--- src/rtl/fat_page_writer_if.sv ---
// Block-write bus between the FAT page writer (master) and the SD block-write engine (slave).
// Carries the address request handshake, the byte stream and the programming-done pulse.
interface fat_page_writer_if;
    logic        WR_REQ;
    logic [31:0] WR_ADDR;
    logic        WR_ACK;
    logic [7:0]  DATA;
    logic        DATA_VALID;
    logic        DATA_READY;
    logic        WR_DONE;

    modport master (
        output WR_REQ, WR_ADDR, DATA, DATA_VALID,
        input  WR_ACK, DATA_READY, WR_DONE
    );

    modport slave (
        input  WR_REQ, WR_ADDR, DATA, DATA_VALID,
        output WR_ACK, DATA_READY, WR_DONE
    );
endinterface

--- src/rtl/fat_page_writer.sv ---
// Builds one 512-byte FAT32 sector for a single contiguous cluster chain and writes it
// to the SD block-write engine twice: first to the FAT1 block, then to the FAT2 block.
module fat_page_writer #(
    parameter logic [31:0] FILE_FIRST_CLUST = 32'd4
) (
    input  logic                  CLK,
    input  logic                  RST,
    input  logic                  START,
    input  logic [31:0]           FIRST_CLUST,
    input  logic [31:0]           CLUST_EOF,
    input  logic [31:0]           FAT1_ADDR,
    input  logic [31:0]           FAT2_ADDR,
    fat_page_writer_if.master     wr,
    output logic                  BUSY,
    output logic                  COMPLT
);

    typedef enum logic [2:0] {
        IDLE, REQ1, STREAM1, WAIT1, REQ2, STREAM2, WAIT2, DONE
    } state_t;

    state_t      state_q, state_d;
    logic        start_q, start_d;
    logic [31:0] base_q, base_d;
    logic [31:0] eof_q, eof_d;
    logic [31:0] fat1_q, fat1_d;
    logic [31:0] fat2_q, fat2_d;
    logic [8:0]  cnt_q, cnt_d;
    logic        wr_req_q, wr_req_d;
    logic [31:0] wr_addr_q, wr_addr_d;
    logic [7:0]  data_q, data_d;
    logic        data_valid_q, data_valid_d;
    logic        busy_q, busy_d;
    logic        complt_q, complt_d;

    logic        start_edge;
    logic        load_byte;
    logic [31:0] entry_n;
    logic [31:0] entry_val;

    // The first matching rule wins, so the system-chain rule only ever sees n >= 2.
    function automatic logic [31:0] entry_value(input logic [31:0] n, input logic [31:0] eof);
        logic [31:0] v;
        if (n == 32'd0)
            v = 32'h0FFF_FFF8;
        else if (n == 32'd1)
            v = 32'hFFFF_FFFF;
        else if (n < FILE_FIRST_CLUST)
            v = 32'h0FFF_FFFF;
        else if (n < eof)
            v = (n + 32'd1) & 32'h0FFF_FFFF;
        else if (n == eof)
            v = 32'h0FFF_FFFF;
        else
            v = 32'h0000_0000;
        return v;
    endfunction

    always_comb begin
        state_d      = state_q;
        start_d      = START;
        base_d       = base_q;
        eof_d        = eof_q;
        fat1_d       = fat1_q;
        fat2_d       = fat2_q;
        cnt_d        = cnt_q;
        wr_req_d     = wr_req_q;
        wr_addr_d    = wr_addr_q;
        data_d       = data_q;
        data_valid_d = data_valid_q;
        busy_d       = busy_q;
        complt_d     = complt_q;
        load_byte    = 1'b0;
        start_edge   = START & ~start_q;

        case (state_q)
            IDLE, DONE: begin
                if (start_edge) begin
                    state_d   = REQ1;
                    base_d    = FIRST_CLUST - 32'd1;
                    eof_d     = CLUST_EOF;
                    fat1_d    = FAT1_ADDR;
                    fat2_d    = FAT2_ADDR;
                    wr_req_d  = 1'b1;
                    wr_addr_d = FAT1_ADDR;
                    busy_d    = 1'b1;
                    complt_d  = 1'b0;
                end
            end
            REQ1, REQ2: begin
                if (wr.WR_ACK) begin
                    state_d      = (state_q == REQ1) ? STREAM1 : STREAM2;
                    wr_req_d     = 1'b0;
                    cnt_d        = 9'd0;
                    data_valid_d = 1'b1;
                    load_byte    = 1'b1;
                end
            end
            STREAM1, STREAM2: begin
                if (data_valid_q && wr.DATA_READY) begin
                    if (cnt_q == 9'd511) begin
                        data_valid_d = 1'b0;
                        state_d      = (state_q == STREAM1) ? WAIT1 : WAIT2;
                    end else begin
                        cnt_d     = cnt_q + 9'd1;
                        load_byte = 1'b1;
                    end
                end
            end
            WAIT1: begin
                if (wr.WR_DONE) begin
                    state_d   = REQ2;
                    wr_req_d  = 1'b1;
                    wr_addr_d = fat2_q;
                end
            end
            WAIT2: begin
                if (wr.WR_DONE) begin
                    state_d  = DONE;
                    busy_d   = 1'b0;
                    complt_d = 1'b1;
                end
            end
            default: state_d = IDLE;
        endcase

        // The byte for the next counter value is formed here so DATA leaves a flop.
        entry_n   = base_q + {25'd0, cnt_d[8:2]};
        entry_val = entry_value(entry_n, eof_q);
        if (load_byte) begin
            case (cnt_d[1:0])
                2'd0:    data_d = entry_val[7:0];
                2'd1:    data_d = entry_val[15:8];
                2'd2:    data_d = entry_val[23:16];
                default: data_d = entry_val[31:24];
            endcase
        end
    end

    always_ff @(posedge CLK or posedge RST) begin
        if (RST) begin
            state_q      <= IDLE;
            start_q      <= 1'b0;
            base_q       <= 32'd0;
            eof_q        <= 32'd0;
            fat1_q       <= 32'd0;
            fat2_q       <= 32'd0;
            cnt_q        <= 9'd0;
            wr_req_q     <= 1'b0;
            wr_addr_q    <= 32'd0;
            data_q       <= 8'd0;
            data_valid_q <= 1'b0;
            busy_q       <= 1'b0;
            complt_q     <= 1'b0;
        end else begin
            state_q      <= state_d;
            start_q      <= start_d;
            base_q       <= base_d;
            eof_q        <= eof_d;
            fat1_q       <= fat1_d;
            fat2_q       <= fat2_d;
            cnt_q        <= cnt_d;
            wr_req_q     <= wr_req_d;
            wr_addr_q    <= wr_addr_d;
            data_q       <= data_d;
            data_valid_q <= data_valid_d;
            busy_q       <= busy_d;
            complt_q     <= complt_d;
        end
    end

    assign wr.WR_REQ     = wr_req_q;
    assign wr.WR_ADDR    = wr_addr_q;
    assign wr.DATA       = data_q;
    assign wr.DATA_VALID = data_valid_q;
    assign BUSY          = busy_q;
    assign COMPLT        = complt_q;

endmodule

--- src/flat_wrapper.sv ---
// flat-port wrapper written by rule: the top's interface ports become plain ports
module fat_page_writer_flat 
#(
    parameter logic [31:0] FILE_FIRST_CLUST = 32'd4
)
  (CLK, RST, START, FIRST_CLUST, CLUST_EOF, FAT1_ADDR, FAT2_ADDR, BUSY, COMPLT, wr_WR_REQ, wr_WR_ADDR, wr_DATA, wr_DATA_VALID, wr_WR_ACK, wr_DATA_READY, wr_WR_DONE);
  fat_page_writer_if wr_i ();
  input  logic CLK;
  input  logic RST;
  input  logic START;
  input  logic [31:0] FIRST_CLUST;
  input  logic [31:0] CLUST_EOF;
  input  logic [31:0] FAT1_ADDR;
  input  logic [31:0] FAT2_ADDR;
  output logic BUSY;
  output logic COMPLT;
  output wire logic [$bits(wr_i.WR_REQ)-1:0] wr_WR_REQ;
  output wire logic [$bits(wr_i.WR_ADDR)-1:0] wr_WR_ADDR;
  output wire logic [$bits(wr_i.DATA)-1:0] wr_DATA;
  output wire logic [$bits(wr_i.DATA_VALID)-1:0] wr_DATA_VALID;
  input wire logic [$bits(wr_i.WR_ACK)-1:0] wr_WR_ACK;
  input wire logic [$bits(wr_i.DATA_READY)-1:0] wr_DATA_READY;
  input wire logic [$bits(wr_i.WR_DONE)-1:0] wr_WR_DONE;
  assign wr_WR_REQ = wr_i.WR_REQ;
  assign wr_WR_ADDR = wr_i.WR_ADDR;
  assign wr_DATA = wr_i.DATA;
  assign wr_DATA_VALID = wr_i.DATA_VALID;
  assign wr_i.WR_ACK = wr_WR_ACK;
  assign wr_i.DATA_READY = wr_DATA_READY;
  assign wr_i.WR_DONE = wr_WR_DONE;
  fat_page_writer #(.FILE_FIRST_CLUST(FILE_FIRST_CLUST)) u_core (.CLK(CLK), .RST(RST), .START(START), .FIRST_CLUST(FIRST_CLUST), .CLUST_EOF(CLUST_EOF), .FAT1_ADDR(FAT1_ADDR), .FAT2_ADDR(FAT2_ADDR), .wr(wr_i), .BUSY(BUSY), .COMPLT(COMPLT));
endmodule
--- config.mk ---
export PLATFORM = ihp-sg13g2
export DESIGN_NAME = fat_page_writer_flat
export DESIGN_NICKNAME = d
export VERILOG_FILES = /design/src/rtl/fat_page_writer_if.sv /design/src/rtl/fat_page_writer.sv /design/src/flat_wrapper.sv
export SDC_FILE = /design/constraint.sdc
export NUM_CORES = 1
export LEC_CHECK = 0
export BUFFER_PORTS_ARGS = -buffer_cell sg13g2_buf_4
export CAP_MARGIN = 5
export CORE_UTILIZATION = 45
export DETAILED_ROUTE_END_ITERATION = 7
export HOLD_SLACK_MARGIN = 0.06
export MAX_ROUTING_LAYER = Metal4
export PLACE_DENSITY = 0.74
export SLEW_MARGIN = 20
export SYNTH_ARGS = -nofsm -noshare
export SYNTH_HDL_FRONTEND = slang
export SYNTH_SLANG_ARGS = --single-unit
--- constraint.sdc ---
create_clock -name CLK -period 9.4 [get_ports CLK]
set_input_delay 0.47 -clock CLK [delete_from_list [all_inputs] [get_ports CLK]]
set_output_delay 0.47 -clock CLK [all_outputs]
set_load 0.01 [all_outputs]
=== After elaboration in Yosys (flattened, before gate mapping) ===
Index checks and enable logic that the tools add are counted.
Widths: inputs -> output; s select.

* Bits in registers: 153
* Input port bits: 134
* Output and inout port bits: 44
* Logic and storage cells: 93

* Add/subtract/negate cells: 4
* $lt $le $gt $ge: 2
* Eq/ne operators: 18
* Multiplexer cells: 38
* Bitwise logic cells: 2
* Reductions and logical operators: 17

{| class="wikitable"
|+ Operators with widths
! kind !! count
|-
| $mux 32 || 6
|-
| $pmux 32 s2 || 1
|-
| $add 32x7->32 || 1
|-
| $eq 32x1->1 const B || 1
|-
| $eq 32x32->1 || 1
|-
| $logic_not 32->1 || 1
|-
| $lt 32x3->1 const B || 1
|-
| $lt 32x32->1 || 1
|-
| $sub 32x1->32 const B || 1
|-
| $add 28x1->28 const B || 1
|-
| $mux 28 || 1
|-
| $mux 9 || 3
|-
| $mux 3 || 8
|-
| $pmux 8 s3 || 1
|-
| $pmux 9 s2 || 1
|-
| $pmux 3 s5 || 1
|-
| $eq 3x3->1 const B || 4
|-
| $mux 1 || 11
|-
| $add 9x1->9 const B || 1
|-
| $eq 9x9->1 const B || 1
|-
| $pmux 1 s2 || 4
|-
| $reduce_and 4->1 || 2
|-
| $eq 3x2->1 const B || 2
|-
| $ne 2x1->1 const B || 3
|-
| 16 further kinds || 23
|}

=== Longest topological paths before layout ===
Gate-level depths: netlist (run 1).

* Depth after elaboration: 12
* Depth in mapped cells: 23
* Gate-level depth less buffers: 16

=== Worst setup path before layout (run 1) ===
Ideal clock, no wire load.

* Path type: input to register
* Start: in wr_DATA_READY
* End: reg u_core.data_q[0], in the netlist u_core.wr.DATA[0]
* Library setup time: 139 ps
* Arrival: 2781 ps
* Required time: 9261 ps
* Path slack: 6480 ps
* Cell stages on the path: 20
* Buffers on the path: 6
* Cells stage by stage: and2_1 buf_1 and4_1 buf_2 nand3_1 mux2_1 buf_2 mux2_1 buf_1 a21o_1 buf_8 buf_8 nand2_1 mux2_1 nand4_1 nor4_1 a21o_1 a21oi_1 nor2b_2 a221oi_1

* Word-level cells in the longest chain between the ends: 11
* Elaborated cells between the ends (all ways): 21
* Those cells by class: 2 x add/sub; 2 x order compare; 4 x eq/ne; 10 x mux; 3 x reduce/logical

{| class="wikitable"
|+ RTL lines
! item !! RTL line !! text
|-
| start, declared || flat_wrapper.sv:22 || <nowiki>input wire logic [$bits(wr_i.DATA_READY)-1:0] wr_DATA_READY;</nowiki>
|-
| $logic_and 1x1->1 (*) || fat_page_writer.sv:100 || <nowiki>if (data_valid_q && wr.DATA_READY) begin</nowiki>
|-
| $mux 9 (*) || fat_page_writer.sv:100 ||
|-
| $pmux 9 s2 (*) || fat_page_writer.sv:76 || <nowiki>case (state_q)</nowiki>
|-
| via u_core.cnt_d[7] || fat_page_writer.sv:28 || <nowiki>logic [8:0] cnt_q, cnt_d;</nowiki>
|-
| $add 32x7->32 (*) || fat_page_writer.sv:128 || <nowiki>entry_n = base_q + {25'd0, cnt_d[8:2]};</nowiki>
|-
| branches (longest 5 deep; another with $add 28x1->28) || -- ||
|-
| $mux 32 (*) || fat_page_writer.sv:44 || <nowiki>if (n == 32'd0)</nowiki>
|-
| $pmux 8 s3 (*) || fat_page_writer.sv:131 || <nowiki>case (cnt_d[1:0])</nowiki>
|-
| end signal, assigned || fat_page_writer.sv:165 || <nowiki>data_q <= data_d;</nowiki>
|-
| end, declared || fat_page_writer.sv:31 || <nowiki>logic [7:0] data_q, data_d;</nowiki>
|}

Mark *: on every way through the listed nets, which the timed path passes.
A chain may end at the register's enable or synchronous reset.

=== Worst setup path in the final report (run 1) ===
* Start: reg u_core.state_q[0]
* End: reg u_core.data_q[4], in the netlist u_core.wr.DATA[4]

* Word-level cells in the longest chain between the ends: 11
* Elaborated cells between the ends (all ways): 24
* Those cells by class: 2 x add/sub; 2 x order compare; 8 x eq/ne; 8 x mux; 4 x reduce/logical

{| class="wikitable"
|+ RTL lines
! item !! RTL line !! text
|-
| start, declared || fat_page_writer.sv:22 || <nowiki>state_t state_q, state_d;</nowiki>
|-
| start signal, assigned || fat_page_writer.sv:156 || <nowiki>state_q <= state_d;</nowiki>
|-
| branches (longest 11 deep; another with $add 32x7->32) || -- ||
|}

Parallel ways; which one is timed is not known.

==> run metrics, run 1 <==
core box area around 0.044 mm^2; ordered cell list for the critical path buf_1 > nand3b_1 > o21ai_1 > buf_1 > buf_1 > a22oi_1 > nor3_1 > nor2_1 > a221oi_1 > a21o_1 > buf_1 > buf_1 > buf_1 > nand3_1 > mux2_1 > a21oi_1 > and4_1 > and2_1 > a221oi_1 > nand2_1 > a22oi_1; global-route wire length before repair around 69000 um; routed length per placed instance ~29 um; GRT Overall Usage 0.132; share of final-layout standard cells stronger than drive strength 1 0.157; total negative slack for setup checks 0 ns; number of setup violations in the final report 0; Top Usage Layer GRT Metal2; distinct cell type count after synthesis 39; count leader, synth sg13g2_dfrbpq_1; instance count along the most critical hold path 1; #FFs+latches synth ~150; residual antenna-violating net count after detailed routing 0; startpoint of the worst hold path START; clock tree from TritonCTS done; Clock Path Buffers 3; x dimension of the die around 250 um; Final nets approximately 1700; min cycle time layout slightly above 4 ns; placed cell areas 0.0224 mm^2; drt first pass iters 5; worst-case setup slack after placement approximately 5.4 ns; Metal2 GRT Util 0.235; status finished with violations; height of the chip between 200 and 250 um; library cell contributing the largest single delay on the critical path sg13g2_a221oi_1; number of vias per cell after detailed routing approximately 6.7; boundary pin count approximately 180; Most used DFF post-synth sg13g2_dfrbpq_1; Metal3 track demand over resource 0.155; number of max-fanout violations in the final report 1; sinks on the clock net about 150; capture instance of the worst register-to-register path u_core.wr.DATA[4]; Synth top cells by count sg13g2_dfrbpq_1 (153), sg13g2_mux2_1 (144), sg13g2_o21ai_1 (107); Arrival @ worst endpoint 4.30 ns; power per unit of standard cell area between 150 and 200 mW/mm^2; Critical Path Fanout Max 8; gate count of the mapped netlist between 1000 and 1500; post-layout instance area 0.0240 mm^2; Starting Density 0.460; pin count of the biggest net entering global routing 17; CTS clock-pin slew for the worst setup and hold paths roughly 0.030 ns; dominant cell type by count on the critical path sg13g2_buf_1; Critical Path Start Type flop; Hold Path Class primary input to flop; number of placed instances, taps included about 1500; syn nets about 1500; type of element capturing the critical path flop; Achievable Freq approximately 250 MHz; buffers and inverters on the worst path 6; number of global-route vias before repair around 10000; total inserted antenna cells 0; WHS Endpoint u_core.start_q; reported max-cap violation count 0; highest cell delay on the worst timing path between 0.4 and 0.5 ns; leading area contributor after synthesis sg13g2_dfrbpq_1; final critical-path setup slack 5.33 ns; Post-CTS Resized 0; global-route congestion overflow total 0; postcts setup bufs 0; cell area after synthesis just over 0.02 mm^2; sequential element share of the synthesized area 0.372; number of antenna violations at the first check in global routing 0; hold violation total from the final report 0; category of the most critical setup path flop to flop; number of warnings reported in the yosys synthesis log 1; reg-to-reg setup timing slack ~5.3 ns; family with the most delay on the worst path compound AO/OA/AOI/OAI gates; number of max-slew violations in the final report 0; instance count on the critical path 21; worst clock skew roughly 0.016 ns; leakage power of the design around 1400 nW; via count around 10000; top cells by area, synth sg13g2_dfrbpq_1 (37%), sg13g2_mux2_1 (13%), sg13g2_o21ai_1 (4.8%); Max-slew headroom 0.798; utilization after layout 0.546; worst-case vdd ir drop 3.27 mV; final RePlAce weighted congestion 0.683; Avg Inst Size Synth 15.2 um^2; setup repair after global routing missed its margin no; beginning of the worst register-to-register path u_core.state_q[0]; part of the cycle the worst path needs 0.433; insertion delay to the later sink of the worst-skew pair roughly 0.38 ns; Yosys top cell area share 0.372; total detailed-routing wirelength around 45000 um; floorplan row count between 50 and 60; slew of the pin with the lowest slew margin around 0.5 ns; Remaining DRCs 0; first-iteration detailed-routing DRC count roughly 690; number of buffers added to fix hold violations after cts 0; Clk Tree Root Cell sg13g2_buf_8; Die Outline Area 0.0609 mm^2; total half-perimeter wirelength after legalization and detailed placement 35300 um; count of port buffers added during placement between 150 and 200; final non-filler cell total 1550; violations in the final reports max-fanout violations; clock buffer count from CTS around 50; total number of tap cells 0; number of H-tree branching levels 5; grt Metal4 use 0.000143; required time of the critical path 9.63 ns; signed area change from the synthesized netlist to the final layout 18.8%; Worst Reg-to-Reg Cells 21
[area by class of cell]
cell class,instances,area [um^2]
Clock inverter,7,38.1
Clock buffer,49,1500
Sequential cell,153,7500
Multi-Input combinational cell,992,11200
Inverter,63,343
Fill cell,2410,19900
Timing Repair Buffer,286,3360
[cells by family after synthesis]
kind of cell    Yosys count  synth area share
compound gates          279             0.142
xor+xnor                 87            0.0626
buf+inv                 186            0.0722
flops                   153             0.372
mux                     145             0.131
simple gates            481             0.221
[report_power, final]
group          internal (W)  switching [W]
Clock              0.000507       0.000232
Combinational      0.000685       0.000751
Sequential          0.00131       0.000188
[metrics by stage]
stage               hold WS [ns]  total power (W)
floorplan                  0.291          0.00252
global placement           0.304          0.00288
detailed placement         0.298          0.00291
CTS                        0.178          0.00367
global route               0.133          0.00387
finish                     0.189          0.00367
[layout by cell type, fill, tap and decap left out, types with 10 or more instances in the layout]
master,Yosys,final
sg13g2_a21o_1,28,28
sg13g2_a21oi_1,86,86
sg13g2_a221oi_1,32,32
sg13g2_a22oi_1,24,24
sg13g2_and2_1,32,32
sg13g2_and3_1,14,14
sg13g2_and4_1,10,10
sg13g2_buf_1,93,109
sg13g2_buf_16,1,16
sg13g2_buf_4,8,177
sg13g2_buf_8,6,33
sg13g2_dfrbpq_1,153,153
sg13g2_inv_1,63,70
sg13g2_mux2_1,144,144
sg13g2_nand2_1,90,90
sg13g2_nand2b_1,24,24
sg13g2_nand3_1,45,45
sg13g2_nand3b_1,17,17
sg13g2_nand4_1,36,36
sg13g2_nor2_1,96,96
sg13g2_nor2b_1,19,19
sg13g2_nor3_1,37,37
sg13g2_nor4_1,16,16
sg13g2_o21ai_1,107,107
sg13g2_or2_1,15,15
sg13g2_xnor2_1,61,61
sg13g2_xor2_1,26,26
[routing by layer]
layer,routed length (um),vias to the layer above
Metal5,0,-
Metal2,22400,4797
Metal4,1690,0
Metal3,20500,296
Metal1,-,5229
[sequential cells by signal, indices dropped and copies added (netlist names)]
name	flops
u_core.state_q	3
u_core.COMPLT	1
u_core.cnt_q	9
u_core.eof_q	32
u_core.BUSY	1
u_core.wr.WR_REQ	1
u_core.fat2_q	32
u_core.wr.WR_ADDR	32
u_core.start_q	1
u_core.wr.DATA_VALID	1
u_core.wr.DATA	8
u_core.base_q	32
[worst max-delay path by stage]
stage	start	end	slack, ns
5_1_grt	u_core.state_q[0]	u_core.wr.DATA[2]	5.02
6_report	u_core.state_q[0]	u_core.wr.DATA[4]	5.33
2_1_floorplan	RST	u_core.BUSY	6.12
3_3_place_gp	wr_DATA_READY	u_core.wr.DATA[5]	5.57
3_5_place_dp	wr_DATA_READY	u_core.wr.DATA[5]	5.43
4_1_cts	u_core.state_q[0]	u_core.wr.DATA[4]	5.43
No activity file was read; power rests on OpenSTA's default activity.
==> inputs of run 2 (changes only) <==
ABC_AREA = 1   (was unset)
PLACE_DENSITY = 0.76   (was 0.74)
clock period = 4.07 ns   (was 9.4 ns; I/O delays follow)
==> run metrics, run 2 <==
number of global-route vias before repair roughly 9700; leading area contributor after synthesis sg13g2_dfrbpq_1; count of port buffers added during placement about 180; wire length on Metal2 approximately 22000 um; library cell contributing the largest single delay on the critical path sg13g2_dlygate4sd3_1; number of max-slew violations in the final report 0; #FFs+latches synth 153; violations in the final reports max-fanout violations; commonest cells after routing, fill and taps aside sg13g2_nand2_1 (264), sg13g2_inv_1 (191), sg13g2_buf_4 (178); family with the most delay on the worst path simple AND/OR/NAND/NOR gates; most common cell after layout, fill and taps aside sg13g2_nand2_1; top cells by area, synth sg13g2_dfrbpq_1 (44%), sg13g2_nand2_1 (11%), sg13g2_o21ai_1 (6.3%); total inserted antenna cells 0; total negative slack for setup checks 0 ns; Avg Inst Size Synth 13.1 um^2; number of vias per cell after detailed routing ~5.6; Yosys top cell area share 0.440; total half-perimeter wirelength after legalization and detailed placement slightly below 30000 um; number of antenna violations at the first check in global routing 0; number of max-fanout violations in the final report 1; clock tree from TritonCTS done; worst-case vdd ir drop slightly above 9 mV; pin count of the biggest net entering global routing 17; clock buffer count from CTS just under 50; number of warnings reported in the yosys synthesis log 1; leakage power of the design approximately 1100 nW; required time of the critical path 4.31 ns; via count ~9500; Arrival @ worst endpoint 3.93 ns; height of the chip about 230 um; highest cell delay on the worst timing path about 0.37 ns; Seq. cell area about 0.0075 mm^2; Synth top cells by count sg13g2_nand2_1 (264), sg13g2_inv_1 (184), sg13g2_dfrbpq_1 (153); core box area around 0.037 mm^2; residual antenna-violating net count after detailed routing 0; Clk Tree Root Cell sg13g2_buf_8; Die Outline Area between 0.05 and 0.06 mm^2; total number of tap cells 0; global-route wire length before repair between 60000 and 70000 um; sequential element share of the synthesized area 0.440; worst clock skew 0.0138 ns; type of element capturing the critical path flop; x dimension of the die approximately 230 um; power per unit of standard cell area approximately 330 mW/mm^2; signed area change from the synthesized netlist to the final layout 36.4%; category of the most critical setup path primary input to flop; Final nets ~1800; utilization after layout 0.622; drt first pass iters 4; Starting Density 0.456; total Metal3 wirelength after detailed routing 15500 um; Most used DFF post-synth sg13g2_dfrbpq_1; part of the cycle the worst path needs 0.906; Achievable Freq between 200 and 300 MHz; total of fill cells in the finished design 1893; GRT Overall Usage 0.136; min cycle time layout about 3.7 ns; syn nets between 1000 and 1500; first-iteration detailed-routing DRC count 492; reported max-cap violation count 0; total detailed-routing wirelength ~39000 um; count leader, synth sg13g2_nand2_1; CTS clock-pin slew for the worst setup and hold paths roughly 0.030 ns; buffers and inverters on the worst path 26; slew of the pin with the lowest slew margin between 0.4 and 0.5 ns; routed length per placed instance roughly 23 um; Clock Path Buffers 3; status finished with violations; Critical Path Start Type primary input; final RePlAce weighted congestion around 0.6; gate count of the mapped netlist 1298; insertion delay to the later sink of the worst-skew pair 0.38 ns; sinks on the clock net around 150; share of final-layout standard cells stronger than drive strength 1 0.203; smallest hold slack 0.0902 ns; cell area after synthesis 0.0170 mm^2; Multi-input gate area 0.00792 mm^2; Max-slew headroom 0.802; hold violation total from the final report 0; number of setup violations in the final report 0; Hold Path Class primary input to flop; Metal4 routed wirelength approximately 1700 um; Remaining DRCs 0; boundary pin count 178; distinct cell type count after synthesis 33; global-route congestion overflow total 0; dominant cell type by count on the critical path sg13g2_nor2_2; floorplan row count between 50 and 60; Critical Path Fanout Max 3; number of H-tree branching levels 5
## run 2: cells by family (layout without fill, tap and decap cells)
family,Yosys count,count (layout),synth area share
and+or+nand+nor,612,612,0.300
buffers and inverters,256,650,0.0973
AOI/OAI and AO/OA,246,246,0.135
DFF,153,153,0.440
xor gates and xnor gates,28,28,0.0238
muxes,3,3,0.00319
## run 2: path summary, 6_finish.rpt
kind                            slack [ns]  depth (start not counted)             startpoint               endpoint
worst min-delay path                  0.09                          3           FAT1_ADDR[1]   u_core.wr.WR_ADDR[1]
min in group asynchronous             0.13                          2                    RST      u_core.state_q[1]
worst min register to register        0.29                          2  u_core.wr.WR_ADDR[16]  u_core.wr.WR_ADDR[16]
max in group asynchronous             2.67                          7                    RST   u_core.wr.WR_ADDR[1]
worst max register to register        0.39                         36      u_core.state_q[2]      u_core.wr.DATA[2]
worst max-delay path                  0.38                         56         FIRST_CLUST[0]      u_core.base_q[31]
## run 2: tightest hold or removal path, cell delays in order
cell,delay [ns]
sg13g2_buf_4,0.06
sg13g2_a21oi_1,0.08
sg13g2_o21ai_1,0.07
## run 2: cell type report
type,instances,share of cell area
inverter,210,0.0512
sequential,153,0.322
timing repair buffer,384,0.219
clock inverter,7,0.00164
clock buffer,49,0.0647
multi-input combinational,889,0.341
## run 2: repair_timing
item | 4_1_cts | 5_1_grt
hold buffers | 112 | 0
resized for setup | 0 | 8
setup buffers | 0 | 15
hold endpoints to repair | 112 | 0
endpoints found under the setup margin | 0 | 13
## run 2: layer usage
layer / up-vias / track usage / share of wire
Metal4: 0 / 0.00331 / 0.044
Metal2: 4258 / 0.261 / 0.56
Metal3: 243 / 0.142 / 0.39
Metal1: 5038 / - / -
Metal5: - / - / 0
## run 2: power by group
group          internal [W]  switching, W
Clock               0.00117      0.000541
Combinational       0.00109       0.00161
Sequential          0.00301      0.000244
## run 2: stage by stage
| stage | setup slack [ns] | instances | cell area [um^2] | total power [W] |
|---|---|---|---|---|
| 5_1_grt | -0.0346 | 1692 | 23200 | 0.00812 |
| 3_5_place_dp | 0.161 | 1509 | 19700 | 0.00582 |
| 2_1_floorplan | 0.631 | 1298 | 17000 | 0.00500 |
| 4_1_cts | 0.151 | 1677 | 23100 | 0.00762 |
| 6_report | 0.381 | 1692 | 23200 | 0.00766 |
| 3_3_place_gp | 0.300 | 1509 | 19700 | 0.00575 |
==> inputs of run 3 (changes only) <==
ABC_AREA = unset   (was 1)
PLACE_DENSITY = 0.74   (was 0.76)
==> run metrics, run 3 (synthesized netlist as in run 1, its figures left out) <==
clock buffer count from CTS between 40 and 50; number of setup violations in the final report 0; boundary pin count about 180; number of global-route vias before repair around 11000; height of the chip ~250 um; Clk Tree Root Cell sg13g2_buf_8; share of final-layout standard cells stronger than drive strength 1 0.151; setup repair after global routing missed its margin no; number of vias per cell after detailed routing between 6 and 7; sinks on the clock net roughly 150; x dimension of the die approximately 250 um; post-layout instance area 0.0253 mm^2; Clock Path Buffers 3; GRT Overall Usage 0.140; total detailed-routing wirelength between 40000 and 50000 um; routed length per placed instance approximately 29 um; total negative slack for setup checks 0 ns; Metal4 routed wirelength between 2000 and 2500 um; category of the most critical setup path flop to flop; utilization after layout 0.577; part of the cycle the worst path needs 0.910; floorplan row count 55; CTS clock-pin slew for the worst setup and hold paths 0.03 ns; reported max-cap violation count 0; Starting Density 0.460; signed area change from the synthesized netlist to the final layout 25.5%; worst-case vdd ir drop about 5.8 mV; number of max-fanout violations in the final report 1; Remaining DRCs 0; power per unit of standard cell area between 300 and 400 mW/mm^2; smallest hold slack ~0.083 ns; residual antenna-violating net count after detailed routing 0; Hold Path Class primary input to flop; global-route wire length before repair about 73000 um; total half-perimeter wirelength after legalization and detailed placement between 30000 and 40000 um; number of H-tree branching levels 5; required time of the critical path 4.29 ns; number of max-slew violations in the final report 0; Critical Path Fanout Max 8; violations in the final reports max-fanout violations; Die Outline Area between 0.06 and 0.07 mm^2; count of port buffers added during placement between 150 and 200; number of antenna violations at the first check in global routing 0; core box area between 0.04 and 0.05 mm^2; worst clock skew 0.0205 ns; Final nets 1763; hold violation total from the final report 0; Arrival @ worst endpoint 3.93 ns; most common cell after layout, fill and taps aside sg13g2_buf_4; min cycle time layout 3.71 ns; status finished with violations; insertion delay to the later sink of the worst-skew pair 0.38 ns; total Metal3 wirelength after detailed routing roughly 21000 um; global-route congestion overflow total 0; placed cell areas 0.0224 mm^2; wire length on Metal2 about 24000 um; number of placed instances, taps included ~1500; clock tree from TritonCTS done; total inserted antenna cells 0; drt first pass iters 5; via count between 10000 and 15000; type of element capturing the critical path flop; Critical Path Start Type flop; first-iteration detailed-routing DRC count around 800; Max-slew headroom 0.785; leakage power of the design 1360 nW; total number of tap cells 0; final non-filler cell total ~1600; final RePlAce weighted congestion between 0.6 and 0.7; Achievable Freq around 270 MHz; slew of the pin with the lowest slew margin 0.538 ns; commonest cells after routing, fill and taps aside sg13g2_buf_4 (177), sg13g2_dfrbpq_1 (153), sg13g2_mux2_1 (144); pin count of the biggest net entering global routing 17
run 3: changes by cell type in the layout (fill, tap and decap cells not counted), sizes merged, moves of 19 or more:
cell         previous run  this run
xor2                    6        26
nand4                  11        36
a221oi                  1        32
dlygate4sd3           112        82
and2                    4        33
nand2                 296        92
a21o                    2        28
nor2                  141        97
xnor2                  22        61
inv                   217        70
nand3                  64        45
mux2                    3       144
run 3: timing repair:
action | 4_1_cts | 5_1_grt
resized for setup | 0 | 0
hold endpoints to repair | 81 | 1
hold buffers | 81 | 1
setup buffers | 0 | 0
run 3: layout make-up:
class	count	area [um^2]
fill	2286	18600
multi-input combinational	992	11200
sequential	153	7500
timing repair buffer	370	4720
clock buffer	49	1500
inverter	63	343
clock inverter	7	38.1
run 3: routing by layer:
layer   up-vias  track usage  share of wire
Metal1     5394            -              -
Metal3      409        0.157           0.44
Metal2     5009        0.254           0.51
Metal4        0      0.00300          0.049
Metal5        -            -              0
run 3: path summary, 6_finish.rpt:
path                                   start           endpoint  slack [ns]  cells past startpoint
hold / removal               FIRST_CLUST[30]  u_core.base_q[30]        0.08                      3
hold reg to reg             u_core.wr.WR_REQ   u_core.wr.WR_REQ        0.31                      2
setup reg to reg           u_core.state_q[0]  u_core.wr.DATA[2]        0.36                     19
min in group asynchronous                RST      u_core.COMPLT        0.14                      2
setup / recovery           u_core.state_q[0]  u_core.wr.DATA[2]        0.36                     19
max in group asynchronous                RST  u_core.fat2_q[21]        2.79                      7
run 3: power by group:
part           total (W)  switching, W  internal (W)
clock            0.00171      0.000544       0.00117
combinational    0.00341       0.00178       0.00163
sequential       0.00347      0.000444       0.00302
run 3: stage by stage:
stage	total power (W)	worst slack, ns
floorplan	0.00581	1.05
global placement	0.00667	0.666
detailed placement	0.00673	0.500
CTS	0.00853	0.454
global route	0.00905	0.0433
finish	0.00859	0.365
run 3: critical path, stage by stage, from the launching register on:
cell and delay [ns]:
sg13g2_dfrbpq_1 0.22, sg13g2_buf_1 0.19, sg13g2_nand2b_1 0.09, sg13g2_mux2_1 0.23, sg13g2_o21ai_1 0.19, sg13g2_nand4_1 0.18, sg13g2_a221oi_1 0.38, sg13g2_a221oi_1 0.24
sg13g2_buf_1 0.17, sg13g2_a21oi_2 0.20, sg13g2_buf_1 0.25, sg13g2_buf_1 0.14, sg13g2_nor3_1 0.06, sg13g2_or4_1 0.16, sg13g2_a22oi_1 0.11, sg13g2_and4_1 0.23
sg13g2_a21o_1 0.15, sg13g2_a21oi_1 0.12, sg13g2_nor2b_2 0.13, sg13g2_a221oi_1 0.11
